File: config.mk
export PLATFORM = ihp-sg13g2
export DESIGN_NAME = left_rotator_serial
export DESIGN_NICKNAME = d
export VERILOG_FILES = /design/src/rtl/rotator_pkg.sv /design/src/rtl/rotl_step.sv /design/src/rtl/left_rotator_serial.sv
export SDC_FILE = /design/constraint.sdc
export NUM_CORES = 1
export LEC_CHECK = 0
export BUFFER_PORTS_ARGS = -buffer_cell sg13g2_buf_2
export CORE_AREA = 18 18 81 84
export DETAILED_ROUTE_END_ITERATION = 16
export DIE_AREA = 0 0 99 102
export GPL_TIMING_DRIVEN = 0
export PLACE_DENSITY = 0.66
export SLEW_MARGIN = 20
export SYNTH_ARGS = -nofsm -noshare
export SYNTH_HDL_FRONTEND = slang
export SYNTH_SLANG_ARGS = --single-unit
File: constraint.sdc
create_clock -name clk -period 1 [get_ports clk]
set_input_delay 0.2 -clock clk [delete_from_list [all_inputs] [get_ports clk]]
set_output_delay 0.2 -clock clk [all_outputs]
set_load 0.005 [all_outputs]
File: src/rtl/rotator_pkg.sv
// Shared definitions for the serial rotator family.
//   state_t       : FSM encoding (IDLE=0, ROTATE=1, DONE=2; 3 is illegal)
//   DEFAULT_WIDTH : default data word width
//   ROT_MAX_W     : widest word the helper function handles
//   rotl1()       : rotate a w-bit value (held in the low bits) left by one
package rotator_pkg;

    localparam int DEFAULT_WIDTH = 8;
    localparam int ROT_MAX_W     = 64;

    typedef enum logic [1:0] {
        ST_IDLE   = 2'd0,
        ST_ROTATE = 2'd1,
        ST_DONE   = 2'd2
    } state_t;

    // The value sits zero-extended in the low w bits of v. The bit shifted
    // out at position w-1 wraps into bit 0, and the mask drops whatever was
    // shifted past bit w-1, so no bit is lost or zero-filled.
    function automatic logic [ROT_MAX_W-1:0] rotl1(input logic [ROT_MAX_W-1:0] v,
                                                   input int unsigned        w);
        logic [ROT_MAX_W-1:0] mask;
        mask = (w >= ROT_MAX_W) ? '1 : ((ROT_MAX_W'(1) << w) - ROT_MAX_W'(1));
        return ((v << 1) | ((v >> (w - 1)) & ROT_MAX_W'(1))) & mask;
    endfunction

endpackage

File: src/rtl/rotl_step.sv
// Combinational one-bit left rotate of a WIDTH-bit word.
//   d : word to rotate
//   q : d rotated left by one position (MSB wraps to LSB)
module rotl_step
    import rotator_pkg::*;
#(
    parameter int WIDTH = DEFAULT_WIDTH
) (
    input  logic [WIDTH-1:0] d,
    output logic [WIDTH-1:0] q
);

    assign q = WIDTH'(rotl1(ROT_MAX_W'(d), WIDTH));

endmodule

File: src/rtl/left_rotator_serial.sv
// Sequential left rotator: accepts a word and a rotate count, rotates the
// word left one bit per clock, then holds the result until it is taken.
//   clk        : clock, all state changes on the rising edge
//   rst_n      : synchronous reset, active low
//   d_in       : word to rotate, sampled on accept
//   bit_amount : left rotate count 0..WIDTH-1, sampled on accept
//   in_valid   : d_in / bit_amount are valid
//   in_ready   : block can accept (IDLE only)
//   d_out      : rotated result, meaningful while out_valid=1
//   out_valid  : d_out holds a completed result (DONE)
//   out_ready  : consumer takes the result
//   busy       : high in ROTATE or DONE
//
// Handshakes: a transfer happens on a rising edge where valid and ready are
// both 1. The producer holds its data stable while valid is high and ready
// is low; ready never depends combinationally on valid. in_ready and
// out_valid are decoded from the state register only.
//
// WIDTH must be a power of two and at least 2.
module left_rotator_serial
    import rotator_pkg::*;
#(
    parameter  int WIDTH = DEFAULT_WIDTH,
    localparam int AMT_W = $clog2(WIDTH)
) (
    input  logic             clk,
    input  logic             rst_n,
    input  logic [WIDTH-1:0] d_in,
    input  logic [AMT_W-1:0] bit_amount,
    input  logic             in_valid,
    output logic             in_ready,
    output logic [WIDTH-1:0] d_out,
    output logic             out_valid,
    input  logic             out_ready,
    output logic             busy
);

    state_t           state;
    state_t           state_nxt;
    logic [WIDTH-1:0] data_q;
    logic [WIDTH-1:0] data_rot;
    logic [AMT_W-1:0] count_q;

    // Single shared rotate step on the feedback path.
    rotl_step #(.WIDTH(WIDTH)) u_step (
        .d (data_q),
        .q (data_rot)
    );

    always_ff @(posedge clk) begin
        if (!rst_n) begin
            state   <= ST_IDLE;
            data_q  <= '0;
            count_q <= '0;
        end else begin
            state <= state_nxt;
            case (state)
                ST_IDLE: begin
                    if (in_valid) begin
                        data_q  <= d_in;
                        count_q <= bit_amount;
                    end
                end
                ST_ROTATE: begin
                    // ROTATE is only entered with count_q >= 1, so this
                    // decrement never wraps.
                    data_q  <= data_rot;
                    count_q <= count_q - AMT_W'(1);
                end
                default: begin
                end
            endcase
        end
    end

    always_comb begin
        state_nxt = state;
        case (state)
            ST_IDLE: begin
                if (in_valid) begin
                    state_nxt = (bit_amount == '0) ? ST_DONE : ST_ROTATE;
                end
            end
            ST_ROTATE: begin
                if (count_q == AMT_W'(1)) begin
                    state_nxt = ST_DONE;
                end
            end
            ST_DONE: begin
                if (out_ready) begin
                    state_nxt = ST_IDLE;
                end
            end
            // The unused encoding 2'd3 falls back to IDLE.
            default: state_nxt = ST_IDLE;
        endcase
    end

    assign in_ready  = (state == ST_IDLE);
    assign out_valid = (state == ST_DONE);
    assign busy      = (state == ST_ROTATE) || (state == ST_DONE);
    assign d_out     = data_q;

endmodule

File: ihp-sg13g2_excerpts/config.mk
# From ihp-sg13g2/config.mk (excerpt)
# A value set with ?= is a default, which the design's own settings replace.
export DONT_USE_CELLS += \
sg13g2_lgcp_1 \
sg13g2_sighold \
sg13g2_slgcp_1 \
sg13g2_dfrbp_2
export MIN_ROUTING_LAYER    ?= Metal2
export MAX_ROUTING_LAYER    ?= Metal5
File: ihp-sg13g2_excerpts/tech.lef
# From ihp-sg13g2/lef/sg13g2_tech.lef (excerpt)
LAYER Metal2
  TYPE ROUTING ;
  DIRECTION VERTICAL ;
  PITCH 0.48 ;
  WIDTH 0.20 ;
END Metal2
LAYER Metal3
  TYPE ROUTING ;
  DIRECTION HORIZONTAL ;
  PITCH 0.42 ;
  WIDTH 0.20 ;
END Metal3
LAYER Metal4
  TYPE ROUTING ;
  DIRECTION VERTICAL ;
  PITCH 0.48 ;
  WIDTH 0.20 ;
END Metal4
LAYER Metal5
  TYPE ROUTING ;
  DIRECTION HORIZONTAL ;
  PITCH 0.42 ;
  WIDTH 0.20 ;
END Metal5
# From ihp-sg13g2/lef/sg13g2_stdcell.lef (excerpt)
SITE CoreSite
  CLASS CORE ;
  SIZE 0.48 BY 3.78 ;
END CoreSite
File: ihp-sg13g2_excerpts/setRC.tcl
# From ihp-sg13g2/setRC.tcl (excerpt)
# Resistance in kohm and capacitance in pF, per um of wire. Final timing uses extracted values instead.
set_layer_rc -layer Metal2 -resistance 2.53519E-03 -capacitance 1.69121E-04
set_layer_rc -layer Metal3 -resistance 1.54329E-03 -capacitance 1.82832E-04
set_layer_rc -layer Metal4 -resistance 6.31424E-04 -capacitance 1.66454E-04
set_layer_rc -layer Metal5 -resistance 6.84051E-04 -capacitance 8.57431E-05
set_wire_rc -signal -resistance 2.07259E-03 -capacitance 1.73072E-04
set_wire_rc -clock -resistance 2.48603E-03 -capacitance 1.44812E-04
File: ihp-sg13g2_excerpts/cells.lib
/* Excerpt of the cell library that the flow read, with its values unchanged. Cells: for some kinds
   of gate, the type with the most instances after synthesis (run 1). It also covers part of the
   worst setup path after synthesis (run 1). Some of that path's arcs have their delay table, with
   only the index points near the path's slews and loads. Of an arc's conditions, only those that
   set its delay on the path are kept. Everything else is left out. */
/* ihp-sg13g2/lib/sg13g2_stdcell_typ_1p20V_25C.lib */
library (sg13g2_stdcell_typ_1p20V_25C) {
  delay_model : table_lookup;
  capacitive_load_unit (1,pf);
  leakage_power_unit : "1pW";
  time_unit : "1ns";
  voltage_unit : "1V";
  nom_temperature : 25;
  nom_voltage : 1.2;
  operating_conditions (sg13g2_stdcell_typ_1p20V_25C) {
    process : 1;
    temperature : 25;
    voltage : 1.2;
  }
  lu_table_template (TIMING_DELAY_7x7ds1) {
    variable_1 : input_net_transition;
    variable_2 : total_output_net_capacitance;
  }
  cell (sg13g2_a21oi_1) {
    area : 9.072;
    cell_leakage_power : 114.477;
    pin (Y) {
      direction : "output";
      function : "!((A1*A2)+B1)";
    }
    pin (A1) {
      direction : "input";
      capacitance : 0.00301392;
      rise_capacitance : 0.00298592;
      fall_capacitance : 0.00304192;
    }
    pin (A2) {
      direction : "input";
      capacitance : 0.00304949;
      rise_capacitance : 0.00309582;
      fall_capacitance : 0.00300316;
    }
    pin (B1) {
      direction : "input";
      capacitance : 0.00287829;
      rise_capacitance : 0.0029488;
      fall_capacitance : 0.00280779;
    }
  }
  cell (sg13g2_a22oi_1) {
    area : 10.8486;
    pin (Y) {
      direction : "output";
      function : "!((A1*A2)+(B1*B2))";
      timing () {
        related_pin : "B1";
        timing_sense : negative_unate;
        timing_type : combinational;
        when : "(A1 * !A2)";
        cell_fall (TIMING_DELAY_7x7ds1) {
          index_1 ("0.0186, 0.0966");
          index_2 ("0.001, 0.0234");
          values ( \
            "0.0392895, 0.132523", \
            "0.0650739, 0.169775" \
          );
        }
      }
    }
    pin (A1) {
      direction : "input";
      capacitance : 0.00310361;
      rise_capacitance : 0.00308057;
      fall_capacitance : 0.00312665;
    }
    pin (A2) {
      direction : "input";
      capacitance : 0.00309569;
      rise_capacitance : 0.00314706;
      fall_capacitance : 0.00304433;
    }
    pin (B1) {
      direction : "input";
      capacitance : 0.00303787;
      rise_capacitance : 0.00317505;
      fall_capacitance : 0.0029007;
    }
    pin (B2) {
      direction : "input";
      capacitance : 0.00301539;
      rise_capacitance : 0.00307879;
      fall_capacitance : 0.002952;
    }
  }
  cell (sg13g2_buf_16) {
    area : 45.36;
    pin (X) {
      direction : "output";
      function : "A";
      timing () {
        related_pin : "A";
        timing_sense : positive_unate;
        timing_type : combinational;
        cell_rise (TIMING_DELAY_7x7ds1) {
          index_1 ("0.0186, 0.0966");
          index_2 ("0.001, 0.3744");
          values ( \
            "0.0559696, 0.129942", \
            "0.09361, 0.168776" \
          );
        }
      }
    }
    pin (A) {
      direction : "input";
      capacitance : 0.0170499;
      rise_capacitance : 0.0173358;
      fall_capacitance : 0.016764;
    }
  }
  cell (sg13g2_buf_4) {
    area : 14.5152;
    pin (X) {
      direction : "output";
      function : "A";
      timing () {
        related_pin : "A";
        timing_sense : positive_unate;
        timing_type : combinational;
        cell_rise (TIMING_DELAY_7x7ds1) {
          index_1 ("0.0186, 0.0966, 0.174");
          index_2 ("0.001, 0.0936");
          values ( \
            "0.0708627, 0.146472", \
            "0.112562, 0.189354", \
            "0.142069, 0.221334" \
          );
        }
      }
    }
    pin (A) {
      direction : "input";
      capacitance : 0.00370215;
      rise_capacitance : 0.0038592;
      fall_capacitance : 0.00354511;
    }
  }
  cell (sg13g2_dfrbpq_1) {
    area : 48.9888;
    cell_leakage_power : 510.516;
    pin (Q) {
      direction : "output";
      function : "IQ";
      timing () {
        related_pin : "CLK";
        timing_sense : non_unate;
        timing_type : rising_edge;
        cell_rise (TIMING_DELAY_7x7ds1) {
          index_1 ("0.0186, 0.0966");
          index_2 ("0.001, 0.0234, 0.039");
          values ( \
            "0.156312, 0.221556, 0.264872", \
            "0.193883, 0.259702, 0.303134" \
          );
        }
      }
    }
    pin (CLK) {
      direction : "input";
      capacitance : 0.00276968;
      rise_capacitance : 0.00296935;
      fall_capacitance : 0.00253673;
    }
    pin (D) {
      direction : "input";
      capacitance : 0.00141962;
      rise_capacitance : 0.00140953;
      fall_capacitance : 0.00142972;
    }
    pin (RESET_B) {
      direction : "input";
      capacitance : 0.00508666;
      rise_capacitance : 0.00509659;
      fall_capacitance : 0.00507838;
    }
    ff (IQ,IQN) {
      clear : "RESET_B'";
      clocked_on : "CLK";
      next_state : "D";
    }
  }
  cell (sg13g2_inv_1) {
    area : 5.4432;
    cell_leakage_power : 63.0032;
    pin (Y) {
      direction : "output";
      function : "!(A)";
    }
    pin (A) {
      direction : "input";
      capacitance : 0.00286745;
      rise_capacitance : 0.0029192;
      fall_capacitance : 0.00281571;
    }
  }
  cell (sg13g2_mux2_1) {
    area : 18.144;
    cell_leakage_power : 246.339;
    pin (X) {
      direction : "output";
      function : "(!S*A0)+(S*A1)";
    }
    pin (A0) {
      direction : "input";
      capacitance : 0.00278055;
      rise_capacitance : 0.00282301;
      fall_capacitance : 0.00273808;
    }
    pin (A1) {
      direction : "input";
      capacitance : 0.00288461;
      rise_capacitance : 0.0029269;
      fall_capacitance : 0.00284232;
    }
    pin (S) {
      direction : "input";
      capacitance : 0.00505031;
      rise_capacitance : 0.00509659;
      fall_capacitance : 0.00500403;
    }
  }
  cell (sg13g2_nor3_1) {
    area : 9.072;
    cell_leakage_power : 95.0841;
    pin (Y) {
      direction : "output";
      function : "!(A+B+C)";
    }
    pin (A) {
      direction : "input";
      capacitance : 0.00301098;
      rise_capacitance : 0.00297013;
      fall_capacitance : 0.00305182;
    }
    pin (B) {
      direction : "input";
      capacitance : 0.00302226;
      rise_capacitance : 0.00301265;
      fall_capacitance : 0.00303188;
    }
    pin (C) {
      direction : "input";
      capacitance : 0.00289876;
      rise_capacitance : 0.00297618;
      fall_capacitance : 0.00282134;
    }
  }
  cell (sg13g2_nor4_2) {
    area : 21.7728;
    pin (Y) {
      direction : "output";
      function : "!(A+B+C+D)";
      timing () {
        related_pin : "C";
        timing_sense : negative_unate;
        timing_type : combinational;
        cell_rise (TIMING_DELAY_7x7ds1) {
          index_1 ("0.0186, 0.0966, 0.174");
          index_2 ("0.001, 0.0468");
          values ( \
            "0.0914896, 0.366506", \
            "0.115165, 0.392629", \
            "0.13108, 0.416917" \
          );
        }
      }
    }
    pin (A) {
      direction : "input";
      capacitance : 0.00575888;
      rise_capacitance : 0.00569235;
      fall_capacitance : 0.0058254;
    }
    pin (B) {
      direction : "input";
      capacitance : 0.00571716;
      rise_capacitance : 0.00569981;
      fall_capacitance : 0.0057345;
    }
    pin (C) {
      direction : "input";
      capacitance : 0.00567206;
      rise_capacitance : 0.00570015;
      fall_capacitance : 0.00564397;
    }
    pin (D) {
      direction : "input";
      capacitance : 0.00553397;
      rise_capacitance : 0.00571868;
      fall_capacitance : 0.00534926;
    }
  }
  cell (sg13g2_or2_1) {
    area : 9.072;
    pin (X) {
      direction : "output";
      function : "(A+B)";
      timing () {
        related_pin : "A";
        timing_sense : positive_unate;
        timing_type : combinational;
        cell_rise (TIMING_DELAY_7x7ds1) {
          index_1 ("0.0186, 0.0966, 0.174");
          index_2 ("0.001, 0.0234");
          values ( \
            "0.0563667, 0.122341", \
            "0.0935304, 0.160028", \
            "0.117497, 0.184864" \
          );
        }
      }
    }
    pin (A) {
      direction : "input";
      capacitance : 0.00246875;
      rise_capacitance : 0.0024593;
      fall_capacitance : 0.00247819;
    }
    pin (B) {
      direction : "input";
      capacitance : 0.00229712;
      rise_capacitance : 0.00234896;
      fall_capacitance : 0.00224527;
    }
  }
}
; ---- Word-level counts from Yosys, hierarchy flattened
; Index checks and enable logic that the tools add are counted.
; Widths: inputs -> output; s select.
[word_totals]
out_inout_bits = 11
regBits = 13
elab_cells = 26
in_bits = 15
[op_classes]
n_reduce_logical = 6
bitwise_logic = 1
mux = 9
n_addsub = 1
eq_ne = 6
[ops]
columns = cell, n
row1 = $pmux 8 s2, 1
row2 = $mux 2, 4
row3 = $mux 8, 1
row4 = $or 8x1->8, 1
row5 = $pmux 2 s3, 1
row6 = $pmux 3 s2, 1
row7 = $ne 2x2->1 const B, 2
row8 = $eq 3x1->1 const B, 1
row9 = $logic_not 3->1, 1
row10 = $mux 3, 1
row11 = $reduce_and 3->1, 1
row12 = $sub 3x1->3 const B, 1
row13 = $eq 2x1->1 const B, 1
row14 = $eq 2x2->1 const B, 1
row15 = $logic_not 2->1, 1
row16 = $ne 2x1->1 const B, 1
row17 = $reduce_and 2->1, 1
row18 = $reduce_bool 2->1, 1
row19 = $logic_or 1x1->1, 1

; ---- Logic depth before layout (Yosys ltp)
; Gate-level depths: netlist (run 1).
[logic_depth]
ltp_word = 4
mapped_depth = 5
mapped_depth_nobuf = 4

; ---- Modules after synthesis
; A second synthesis (run 1) with hierarchy kept.
[hier_totals]
cells_unflattened = 100
hier_area_um2 = 1618.4
[by_module_without_submodules]
columns = module, area_each_um2, cells_each, instances, seq_area_each_um2
row1 = left_rotator_serial, 1560.3, 92, 1, 636.9
row2 = rotl_step, 58.1, 8, 1, 0.0

; ---- Worst setup path after synthesis (run 1)
; Ideal clock, no wire load.
[synth_timing]
kind = register -> register
start = register state[0]
end = register state[1]
setup_slack_ns = 0.230
setup_time_ns = 0.135
path_stages_with_launch = 6
t_required_ns = 0.865
synth_period_minus_slack_ns = 0.770
path_buffers = 2
t_arrival_ns = 0.635
path_cell_list = dfrbpq_1 > buf_16 > or2_1 > buf_4 > a22oi_1 > nor4_2
[synth_via]
elab_chain_len = 3
word_cells_on_any_way = 8
cone_classes = eq/ne: 5 / mux: 1 / reduce/logical: 2
[synth_rtl]
columns = element, line
row1 = "start, declared", left_rotator_serial.sv:38  ; state_t state;
row2 = "start signal, assigned", left_rotator_serial.sv:56  ; state <= state_nxt;
row3 = $eq 2x1->1 (tied with other cells), left_rotator_serial.sv:78  ; case (state)
row4 = $ne 2x2->1 (no line) or $ne 2x1->1 (tied branches), --
row5 = $reduce_and 3->1 (no line), --
; Several ways; a longest one is shown, not always the timed one.
; A chain may end at the register's enable or synchronous reset.

; ---- Worst setup path after layout (run 1)
[layout_timing]
start = register state[0]
end = output port in_ready
[layout_via]
elab_chain_len = 1
[layout_rtl]
columns = element, line
row1 = $logic_not 2->1, left_rotator_serial.sv:99  ; assign in_ready = (state == ST_IDLE);
row2 = "end, declared", left_rotator_serial.sv:31  ; output logic in_ready,
; No other way between the ends.

; ---- Use of the excerpt's cells after synthesis (run 1)
[synth_cells_by_type]
columns = cell, n, area_um2
row1 = nor3_1, 20, 181.4
row2 = dfrbpq_1, 13, 636.9
row3 = a21oi_1, 11, 99.8
row4 = mux2_1, 9, 163.3
row5 = inv_1, 5, 27.2
row6 = nor4_2, 2, 43.5
row7 = buf_16, 1, 45.4
row8 = buf_4, 1, 14.5
row9 = a22oi_1, 1, 10.8
row10 = or2_1, 1, 9.1
row11 = types not in the excerpt (15), 28, 328.4
row12 = all cells, 92, 1560.3

; ---- Slew, load and delay along the worst setup path after synthesis (run 1)
; Ideal clock, no wire load.
[synth_launch]
kind = register -> register
launch_clk_at_ns = 0.0000
[synth_path_arcs]
columns = cell, arc, edges, input_slew_ns, fanout, load_cap_pF, arc_delay_ns, out_arrival_ns
row1 = dfrbpq_1, CLK->Q, rise->rise, 0.0000, 1, 0.0173, 0.1948, 0.1948
row2 = buf_16, A->X, rise->rise, 0.0798, 9, 0.0413, 0.0936, 0.2884
row3 = or2_1, A->X, rise->rise, 0.0270, 1, 0.0039, 0.0688, 0.3572
row4 = buf_4, A->X, rise->rise, 0.0270, 9, 0.0279, 0.0974, 0.4546
row5 = a22oi_1, B1->Y, rise->fall, 0.0450, 1, 0.0056, 0.0682, 0.5228
row6 = nor4_2, C->Y, fall->rise, 0.0780, 1, 0.0014, 0.1120, 0.6348
[synth_capture]
t_arrival_ns = 0.6348
t_required_ns = 0.8648
setup_slack_ns = 0.2301

==> results of run 1 <==
[cell type report]
| type | count | area share (%) |
|---|---|---|
| sequential | 13 | 30.2 |
| clock buffer | 3 | 1.29 |
| tie | 13 | 4.47 |
| multi-input combinational | 66 | 36.7 |
| timing repair buffer | 40 | 19.8 |
| clock inverter | 1 | 0.258 |
| inverter | 6 | 1.80 |
| buffer | 5 | 5.50 |
[timing repair]
item,in CTS,in global routing
hold buffers,0,0
setup buffers,5,5
endpoints found under the hold margin,0,0
endpoints found under the setup margin,16,9
resized for setup,8,8
pin swaps,1,4
[cells in the final DEF (no fill, tap or decap), types with 3 or more instances in the layout]
| master | netlist | final |
|---|---|---|
| a21oi_1 | 11 | 11 |
| buf_1 | 0 | 12 |
| buf_2 | 1 | 27 |
| buf_4 | 1 | 3 |
| buf_8 | 3 | 4 |
| dfrbpq_1 | 13 | 12 |
| inv_1 | 5 | 6 |
| mux2_1 | 9 | 9 |
| nand2b_1 | 4 | 4 |
| nor2b_1 | 3 | 3 |
| nor3_1 | 20 | 15 |
| nor3_2 | 0 | 5 |
| o21ai_1 | 4 | 4 |
| tiehi | 1 | 13 |
[per-stage QoR]
| step | setup WS [ps] | setup TNS (ps) | instance area, sq um | power (mW) | util [%] |
|---|---|---|---|---|---|
| after global routing | -56.9 | -118 | 2110 | 1.65 | 52.7 |
| after global placement | 163 | 0 | 1870 | 1.29 | 46.5 |
| final | 36.5 | 0 | 2110 | 1.56 | 52.7 |
| after CTS | 6.58 | 0 | 1990 | 1.51 | 49.6 |
| after floorplan | 230 | 0 | 1650 | 1.16 | - |
| after detailed placement | -311 | -3040 | 1920 | 1.31 | 47.8 |
[state kept, by name, summed over array words and instances, names as in the netlist]
| register | cells |
|---|---|
| d_out | 8 |
| state | 2 |
| count_q | 3 |
[per-layer routing]
metal	GRT usage [%]	part of all wire (%)	vias up
Metal1	-	-	435
Metal2	13.7	58	366
Metal3	6.95	40	14
Metal4	0	2.6	0
Metal5	0	0	-
[worst paths after layout]
kind	from	endpoint	slack (ps)	cells past startpoint
max	state[0]$_SDFFE_PN0P_	in_ready	40	4
min	rst_n	count_q[0]$_SDFFE_PN0P_	190	2
max reg2reg	state[0]$_SDFFE_PN0P_	d_out[3]$_SDFFE_PN0P_	50	8
min reg2reg	d_out[5]$_SDFFE_PN0P_	d_out[5]$_SDFFE_PN0P_	320	2
[cells by family (layout without fill, tap and decap cells)]
group,count (synthesis),after routing
AOI/OAI and AO/OA,19,19
buffers and inverters,12,55
DFF,13,13
muxes,9,9
other,1,13
and+or+nand+nor,38,38
[power by group]
group	total, mW	internal [mW]	switching [mW]
Sequential	0.848	0.804	0.0437
Clock	0.188	0.0639	0.124
Combinational	0.525	0.299	0.226
Total	1.56	1.17	0.393
[worst reg2reg max path, delay by kind of cell, from the launching register on]
family,cells,stage delay (ps)
buffers and inverters,5,400
DFF,1,230
and+or+nand+nor,3,200
==> key figures, run 1 <==
STA
  – Slew margin rel.: between 90% and 100%
  – Final min period: approximately 960 ps
  – RSZ-0062 raised after global routing: yes
  – Pins over their fanout limit: 0
  – Fmax: between 1 and 1.5 GHz
  – Actual slew at the worst max-slew pin: ~230 ps
  – Final hold vios: 0
  – Final setup fails: 0
  – Fin. max-slew vios: 0
  – Tcrit/Tclk final: a little over nine tenths
  – Hold Slack: around 190 ps
  – Clock Skew: 7.18 ps

Synthesis
  – Xor/xnor share of the synthesized area: 0%
  – Simple-gate share of the synthesized area: between 20% and 30%
  – Yosys warning count: 1
  – Post-synth top flop: dfrbpq_1
  – Mapped cell area: 1560 sq um
  – Complex-gate fraction of the synthesized area: 12.1%
  – Post-synth top area share: between 40% and 50%
  – Top cells by area, synth: dfrbpq_1 (41%), nor3_1 (12%), mux2_1 (10%)
  – Cells after synthesis: slightly above 90
  – Mux cell area share after synthesis: between 10% and 20%
  – Top cells by count, synth: nor3_1 (20), dfrbpq_1 (13), a21oi_1 (11)
  – Register area share after synthesis: between 40% and 50%
  – Synthesized flop and latch total: 13
  – Area leader, netlist: dfrbpq_1
  – Largest family of logic cells by synthesized area: simple AND/OR/NAND/NOR gates
  – Count leader, synth: nor3_1
  – Netlist cell types: 25
  – Synthesized area per cell: around 17 sq um

CTS
  – Worst-Skew Late Latency: about 190 ps
  – Level count of the clock H-tree: 1
  – Clk buf depth: 2
  – Clock tree sinks: 13
  – Clk root buf: buf_2
  – Reg clk slew, reported paths: 90 ps
  – CTS Buf Count: 3
  – CTS tree: done

Cells and area
  – Area of the multi-input gates: ~770 sq um
  – Fill cell count: 246
  – Register area: 639 sq um
  – Fraction of layout cells with a size suffix above 1: 32.7%
  – Final std cells w/o fill: ~150
  – Nets@finish: 163
  – # diodes: 0
  – P&R area growth vs syn: 35.3%

Setup path
  – CP Launch Type: register
  – Crit. End Element: output port
  – Critical Path RT: 800 ps
  – Delay-heaviest family, CP: flip-flops
  – Crit Path Category: reg -> out
  – Worst path bufs/invs: 3
  – Crit path DAT: between 700 and 800 ps
  – Max stage delay cell, worst path: dfrbpq_2
  – Critical Path Max Stage Delay: roughly 230 ps
  – Cells along the critical path: buf_16 > or2_2 > inv_4 > buf_8
  – Crit-path max FO: 5

Floorplan
  – Die Y: ~100 microns
  – # Taps: 0
  – Width of the die: slightly below 100 microns
  – Total core area: roughly 4000 sq um
  – I/O pin count: 26
  – Starting density of the core: between 30 and 40%
  – Die ar.: 10,100 sq um
  – Rows: 17

Drt
  – First-pass DRT Iterations: 4
  – DRC Markers: 0
  – Routed wl Metal3: around 1300 microns
  – Antenna Nets Post-Route: 0
  – Vias/cell: 5.54
  – Initial DRC count: between 60 and 70
  – Metal4 wire len: 86 microns
  – Wire length on Metal2: slightly below 2000 microns
  – Via count: approximately 820
  – Final WL: approximately 3400 microns
  – Wire length per cell: about 23 microns

Job
  – Maxcap violations: 0

Place
  – HPWL after detailed placement: 2600 microns
  – GPL Wtd Cong: 0.477
  – Number of I/O port buffers: 24
  – Cells after DPL: between 100 and 150

Run status
  – Run status: finished, final reports clean

Power
  – Max VDD drop: around 13 mV
  – Leak Pwr: around 130 nW
  – Pwr dens: about 740 nW/um^2

GRT
  – Initial antenna violation count: 0
  – GRT Residual Overflow: 0
  – Total GRT Usage: 4.99%
  – Largest net degree at the start of global routing: 9
  – First-pass GRT wire length: between 5000 and 6000 microns
  – Vias in the first global route: about 830

Worst hold path
  – Hold crit path type: in -> reg
No activity file was read; power rests on OpenSTA's default activity.
==> run 2: changes to the inputs <==
--- a/config.mk
+++ b/config.mk
@@ -5,12 +5,13 @@
 export SDC_FILE = /design/constraint.sdc
 export NUM_CORES = 1
 export LEC_CHECK = 0
+export ABC_AREA = 1
 export BUFFER_PORTS_ARGS = -buffer_cell sg13g2_buf_2
 export CORE_AREA = 18 18 81 84
 export DETAILED_ROUTE_END_ITERATION = 16
 export DIE_AREA = 0 0 99 102
 export GPL_TIMING_DRIVEN = 0
-export PLACE_DENSITY = 0.66
+export PLACE_DENSITY = 0.61
 export SLEW_MARGIN = 20
 export SYNTH_ARGS = -nofsm -noshare
 export SYNTH_HDL_FRONTEND = slang
==> key figures, run 2 <==
Setup path
  – Crit-path max FO: 4 (-1)
  – Slack of the worst reg-to-reg path: 60 ps (about the same)
  – Crit path DAT: 770 ps (about the same)
  – RR Endpoint: count_q[2]$_SDFFE_PN0P_
  – Worst r2r path cells: 9 (+1)
  – Worst r2r src: state[0]$_SDFFE_PN0P_
  – CP Launch Type: register
  – Crit Path Category: reg -> out
  – Crit. End Element: output port
  – Setup crit start: state[0]$_SDFFE_PN0P_
  – Critical Path RT: 800 ps (about the same)

Power
  – Leak Pwr: 146 nW (+12%)
  – Pwr dens: 869 nW/um^2 (+18%)
  – Max VDD drop: 5.56 mV (-56%)

Synthesis
  – Yosys warning count: 1 (unchanged)
  – Mapped cell area: 1360 sq um (-13%)
  – Area leader, netlist: dfrbpq_1
  – Count leader, synth: a21oi_1
  – Post-synth top area share: 46.7% (+5.9 points)
  – Top cells by count, synth: a21oi_1 (21), dfrbpq_1 (13), nand2_1 (9), nor2b_1 (9), o21ai_1 (9)
  – Register area share after synthesis: 46.7% (+5.9 points)
  – Cells after synthesis: 95 (+3.3%)
  – Netlist cell types: 20 (-20%)
  – Synthesized area per cell: 14.3 sq um (-15%)
  – Synthesized flop and latch total: 13 (unchanged)
  – Post-synth top flop: dfrbpq_1
  – Top cells by area, synth: dfrbpq_1 (47%), a21oi_1 (14%), nor2b_1 (6.0%)

Drt
  – Antenna Nets Post-Route: 0 (unchanged)
  – DRC Markers: 0 (unchanged)
  – Metal4 wire len: 7 microns (-92%)
  – Initial DRC count: 38 (-39%)
  – Wire length on Metal2: 1430 microns (-26%)
  – Final WL: 2780 microns (-18%)
  – Wire length per cell: 19.6 microns (-15%)
  – Via count: 717 (-12%)
  – Vias/cell: 5.05 (-8.9%)
  – Routed wl Metal3: 1340 microns (about the same)
  – First-pass DRT Iterations: 4 (unchanged)

Worst hold path
  – WHS Endpoint: state[0]$_SDFFE_PN0P_
  – Hold Path Depth: 3 (+1)
  – HP Start: rst_n
  – Hold crit path type: in -> reg

Cells and area
  – Fill cell count: 258 (+4.9%)
  – Nets@finish: 158 (-3.1%)
  – # diodes: 0 (unchanged)
  – Area of the multi-input gates: 610 sq um (-21%)
  – Max reg flops: 8 (unchanged)
  – Commonest non-fill, non-tap cells in the layout: buf_2 (33), a21oi_1 (21), tiehi (13)
  – P&R area growth vs syn: 30.0%
  – Most common cell after layout, fill and taps aside: buf_2
  – Register area: 639 sq um (unchanged)
  – Fraction of layout cells with a size suffix above 1: 28.2% (-4.5 points)

CTS
  – Level count of the clock H-tree: 1 (unchanged)
  – Clk buf depth: 2 (unchanged)
  – CTS Buf Count: 3 (unchanged)
  – CTS tree: done
  – Clk root buf: buf_2
  – Worst-Skew Late Latency: 170 ps (-20 ps)
  – Hold buffers post-CTS: 0 (unchanged)
  – Reg clk slew, reported paths: 80 ps (about the same)
  – Clock tree sinks: 13 (unchanged)

STA
  – Pins over their fanout limit: 0 (unchanged)
  – TNS Setup: 0 ps (unchanged)
  – Slew margin rel.: 92.8% (+2.1 points)
  – Final hold vios: 0 (unchanged)
  – Tcrit/Tclk final: 96.8% (+0.41 points)
  – Fmax: 1.03 GHz (-0.42%)
  – Hold Slack: 198 ps (+10.1 ps)
  – Actual slew at the worst max-slew pin: 179 ps (-53.7 ps)
  – Clock Skew: 0.194 ps (-6.99 ps)
  – Final min period: 968 ps (+4.09 ps)
  – RSZ-0062 raised after global routing: yes
  – Fin. max-slew vios: 0 (unchanged)
  – Final setup fails: 0 (unchanged)

Floorplan
  – Die Y: 102 microns (unchanged)
  – Width of the die: 99 microns (unchanged)
  – Starting density of the core: 34.0% (-4.9 points)
  – I/O pin count: 26 (unchanged)
  – # Taps: 0 (unchanged)
  – Rows: 17 (unchanged)
  – Total core area: 4010 sq um (unchanged)
  – Die ar.: 10,100 sq um (unchanged)

GRT
  – First-pass GRT wire length: 4470 microns (-17%)
  – Largest net degree at the start of global routing: 9 (unchanged)
  – Initial antenna violation count: 0 (unchanged)
  – Total GRT Usage: 4.09% (-0.90 points)
  – GRT Residual Overflow: 0 (unchanged)
  – Vias in the first global route: 751 (-9.8%)

Place
  – Number of I/O port buffers: 25 (+4.2%)
  – HPWL after detailed placement: 2270 microns (-13%)
  – GPL Wtd Cong: 0.487 (+2.1%)

Run status
  – Run status: finished, final reports clean

Job
  – Maxcap violations: 0 (unchanged)
-- run 2: cell types whose count changed after synthesis, sizes merged, moves of 4 or more --
cell	before	now
nor3	20	1
a21oi	11	22
mux2	9	0
nand2	0	9
nand3	0	5
nor2b	4	9
o21ai	4	9
nor2	3	7
-- run 2: repair_timing --
item,CTS,global route
setup buffers,0,1
gates resized for setup,2,4
pin swaps,0,1
endpoints found under the setup margin,3,8
-- run 2: layout make-up --
cell class | count | area share [%]
Buffer | 5 | 3.59
Clock inverter | 1 | 0.307
Sequential cell | 13 | 36.1
Tie cell | 13 | 5.33
Timing Repair Buffer | 31 | 15.6
Inverter | 7 | 3.18
Clock buffer | 3 | 1.54
Multi-Input combinational cell | 69 | 34.4
-- run 2: logic make-up (layout without fill, tap and decap cells) --
| group | Yosys count | in the layout | share of synthesized area (%) |
|---|---|---|---|
| and+or+nand+nor | 38 | 38 | 23.7 |
| DFF | 13 | 13 | 46.7 |
| other | 1 | 13 | 0.533 |
| AOI/OAI and AO/OA | 31 | 31 | 21.0 |
| buffers and inverters | 12 | 47 | 7.99 |
-- run 2: worst max-delay path by stage --
stage	depth (start not counted)	endpoint
2_1_floorplan	8	count_q[2]$_SDFFE_PN0P_
3_3_place_gp	7	count_q[1]$_SDFFE_PN0P_
3_5_place_dp	9	count_q[2]$_SDFFE_PN0P_
4_1_cts	6	busy
5_1_grt	6	busy
6_report	6	busy
-- run 2: stage by stage --
step / setup slack, ps / cells / power [mW] / utilization [%] / instance area (sq um)
after global routing: -26.5 / 142 / 1.64 / 44.2 / 1770
after global placement: 167 / 132 / 1.34 / 41.8 / 1680
after CTS: 5.35 / 141 / 1.53 / 43.6 / 1750
final: 32.4 / 142 / 1.54 / 44.2 / 1770
after floorplan: 262 / 107 / 1.18 / - / 1450
after detailed placement: -15.1 / 137 / 1.36 / 42.7 / 1710
-- run 2: per-layer routing --
layer / track usage, % / share of wire [%] / vias up
Metal2: 9.31 / 52 / 308
Metal4: 0 / 0.25 / 0
Metal3: 7.21 / 48 / 4
Metal1: - / - / 405
Metal5: 0 / 0 / -
-- run 2: power breakdown --
group,internal [mW],switching (mW)
Sequential,0.841,0.0586
Combinational,0.221,0.246
Clock,0.0635,0.109
-- run 2: worst max-delay path, cell delays in order, from the launching register on --
cell,delay (ps)
dfrbpq_2,230
inv_4,40
nor2_2,90
buf_8,110
inv_8,20
nand2b_1,30
buf_2,70
==> run 3: changes to the inputs <==
--- a/config.mk
+++ b/config.mk
@@ -5,14 +5,15 @@
 export SDC_FILE = /design/constraint.sdc
 export NUM_CORES = 1
 export LEC_CHECK = 0
-export ABC_AREA = 1
+export ABC_AREA = 0
 export BUFFER_PORTS_ARGS = -buffer_cell sg13g2_buf_2
 export CORE_AREA = 18 18 81 84
 export DETAILED_ROUTE_END_ITERATION = 16
 export DIE_AREA = 0 0 99 102
 export GPL_TIMING_DRIVEN = 0
-export PLACE_DENSITY = 0.61
+export PLACE_DENSITY = 0.68
 export SLEW_MARGIN = 20
 export SYNTH_ARGS = -nofsm -noshare
 export SYNTH_HDL_FRONTEND = slang
+export SYNTH_HIERARCHICAL = 1
 export SYNTH_SLANG_ARGS = --single-unit
==> key figures, run 3 <==
Run status
  – Run status: finished, final reports clean

STA
  – Clock Skew: 7.21 ps (+7.01 ps)
  – TNS Setup: 0 ps (unchanged)
  – Fin. max-slew vios: 0 (unchanged)
  – Pins over their fanout limit: 0 (unchanged)
  – RSZ-0062 raised after global routing: yes
  – Actual slew at the worst max-slew pin: 201 ps (+22.0 ps)
  – Slew margin rel.: 92.0% (-0.88 points)
  – Tcrit/Tclk final: 96.0% (-0.78 points)
  – Final hold vios: 0 (unchanged)
  – Post-layout worst setup margin: 40.2 ps (+7.82 ps)
  – Final min period: 960 ps (-7.82 ps)
  – Fmax: 1.04 GHz (+0.81%)
  – Final setup fails: 0 (unchanged)

Synthesis
  – Synthesized area per cell: 16.2 sq um (+13%)
  – Cells after synthesis: 100 (+5.3%)
  – Mapped cell area: 1620 sq um (+19%)
  – Post-synth top flop: dfrbpq_1
  – Yosys warning count: 4 (+3)
  – Register area share after synthesis: 39.4% (-7.4 points)
  – Synthesized flop and latch total: 13 (unchanged)
  – Top cells by area, synth: dfrbpq_1 (39%), nor3_1 (11%), mux2_1 (10%)
  – Area leader, netlist: dfrbpq_1
  – Top cells by count, synth: nor3_1 (20), dfrbpq_1 (13), a21oi_1 (11)
  – Post-synth top area share: 39.4% (-7.4 points)
  – Netlist cell types: 26 (+30%)
  – Count leader, synth: nor3_1

Worst hold path
  – Hold Path Depth: 2 (-1)
  – HP Start: rst_n
  – WHS Endpoint: count_q[0]$_SDFFE_PN0P_
  – Hold crit path type: in -> reg

Power
  – Max VDD drop: 10.4 mV (+87%)
  – Power Total: 1.53 mW (-0.53%)
  – Pwr dens: 731 nW/um^2 (-16%)
  – Leak Pwr: 131 nW (-10%)

Setup path
  – Worst r2r src: state[0]$_SDFFE_PN0P_
  – Crit path DAT: 760 ps (about the same)
  – CP Launch Type: register
  – Crit. End Element: output port
  – Critical Path RT: 800 ps (about the same)
  – Crit Path Category: reg -> out
  – Crit-path max FO: 4 (unchanged)
  – Slack of the worst reg-to-reg path: 50 ps (about the same)
  – Worst r2r path cells: 6 (-3)
  – RR Endpoint: state[1]$_SDFFE_PN0P_

Drt
  – First-pass DRT Iterations: 4 (unchanged)
  – DRC Markers: 0 (unchanged)
  – Vias/cell: 5.45 (+7.9%)
  – Wire length per cell: 21.5 microns (+10%)
  – Final WL: 3250 microns (+17%)
  – Antenna Nets Post-Route: 0 (unchanged)
  – Via count: 823 (+15%)
  – Initial DRC count: 77 (+100%)

Cells and area
  – Final std cells w/o fill: 151 (+6.3%)
  – # diodes: 0 (unchanged)
  – Fin area: 2090 sq um (+18%)
  – Commonest non-fill, non-tap cells in the layout: buf_2 (30), nor3_1 (19), buf_1 (15)
  – P&R area growth vs syn: 29.4%
  – Most common cell after layout, fill and taps aside: buf_2
  – Max reg flops: 8 (unchanged)
  – Nets@finish: 167 (+5.7%)
  – Fill cell count: 242 (-6.2%)
  – Fraction of layout cells with a size suffix above 1: 29.8% (+1.6 points)

CTS
  – Worst-Skew Late Latency: 180 ps (about the same)
  – CTS tree: done
  – Clock tree sinks: 13 (unchanged)
  – Clk root buf: buf_2
  – Level count of the clock H-tree: 1 (unchanged)
  – Hold buffers post-CTS: 0 (unchanged)
  – Reg clk slew, reported paths: 80 ps (about the same)
  – CTS Buf Count: 3 (unchanged)
  – Clk buf depth: 2 (unchanged)

Place
  – GPL Wtd Cong: 0.487 (about the same)
  – HPWL after detailed placement: 2580 microns (+14%)
  – Cells after DPL: 143 (+4.4%)
  – Post-DP Area: 1970 sq um (+15%)
  – Number of I/O port buffers: 24 (-4.0%)
  – Setup WS pre-CTS: -286 ps (-271 ps)

Floorplan
  – Die Y: 102 microns (unchanged)
  – Rows: 17 (unchanged)
  – Die ar.: 10,100 sq um (unchanged)
  – # Taps: 0 (unchanged)
  – I/O pin count: 26 (unchanged)
  – Width of the die: 99 microns (unchanged)
  – Starting density of the core: 40.4% (+6.4 points)
  – Total core area: 4010 sq um (unchanged)

GRT
  – Initial antenna violation count: 0 (unchanged)
  – GRT Residual Overflow: 0 (unchanged)
  – Vias in the first global route: 835 (+11%)
  – Largest net degree at the start of global routing: 9 (unchanged)
  – First-pass GRT wire length: 5220 microns (+17%)
  – Total GRT Usage: 4.69% (+0.60 points)

Job
  – Maxcap violations: 0 (unchanged)
-- run 3: cell types whose count changed in the layout (fill, tap and decap cells not counted), moves of 4 or more --
cell	delta
nor3_1	+18
buf_1	+11
a21oi_1	-10
mux2_1	+9
nand2_1	-9
nor2b_1	-6
nand3_1	-5
o21ai_1	-5
nor2_1	-4
-- run 3: power breakdown --
group	switching, mW	internal, mW	total (mW)
Clock	0.111	0.0636	0.175
Combinational	0.223	0.288	0.511
Sequential	0.0400	0.805	0.845
-- run 3: worst max path at each step --
stage / from / to / cells after the start
5_1_grt: state[0]$_SDFFE_PN0P_ / busy / 5
3_5_place_dp: state[0]$_SDFFE_PN0P_ / state[1]$_SDFFE_PN0P_ / 7
2_1_floorplan: state[0]$_SDFFE_PN0P_ / state[1]$_SDFFE_PN0P_ / 5
3_3_place_gp: state[0]$_SDFFE_PN0P_ / d_out[3]$_SDFFE_PN0P_ / 5
4_1_cts: state[0]$_SDFFE_PN0P_ / busy / 5
6_report: state[0]$_SDFFE_PN0P_ / busy / 5
-- run 3: area by class of cell --
| cell class | instances | area (sq um) | area share, % |
|---|---|---|---|
| buffer | 13 | 174 | 8.32 |
| clock buffer | 3 | 27.2 | 1.30 |
| clock inverter | 1 | 5.44 | 0.260 |
| inverter | 6 | 38.1 | 1.82 |
| multi-input combinational | 66 | 746 | 35.6 |
| sequential | 13 | 639 | 30.5 |
| tie | 13 | 94.3 | 4.51 |
| timing repair buffer | 36 | 370 | 17.7 |
-- run 3: per-layer routing --
layer | wire [microns] | GRT usage [%] | up-vias
Metal5 | 0 | 0 | -
Metal3 | 1490 | 7.47 | 12
Metal4 | 44 | 0 | 0
Metal1 | - | - | 442
Metal2 | 1720 | 11.7 | 369
-- run 3: metrics by stage --
step / utilization [%] / hold slack (ps)
after CTS: 51.1 / 193
after detailed placement: 49.2 / 297
after global routing: 52.2 / 191
after floorplan: - / 286
after global placement: 48.0 / 293
final: 52.2 / 199
-- run 3: cells by family after synthesis --
| group | Yosys count | share of synthesized area (%) |
|---|---|---|
| AO/OA/AOI/OAI | 19 | 11.7 |
| other | 1 | 0.448 |
| buffers and inverters | 20 | 14.6 |
| flip-flops | 13 | 39.4 |
| AND/OR/NAND/NOR | 38 | 23.9 |
| multiplexers | 9 | 10.1 |
-- run 3: worst max-delay path, stage by stage, from the launching register on --
cell      delay [ps]
dfrbpq_2         220
buf_16            80
buf_16            70
nor2b_2           60
nand2b_1          80
buf_2             80
-- run 3: repair_timing --
item                       CTS  global route
pin swaps                    2             0
gates resized for setup      8             3
setup endpoints to repair   15             3
cloned                       0             0
setup buffers                3             2
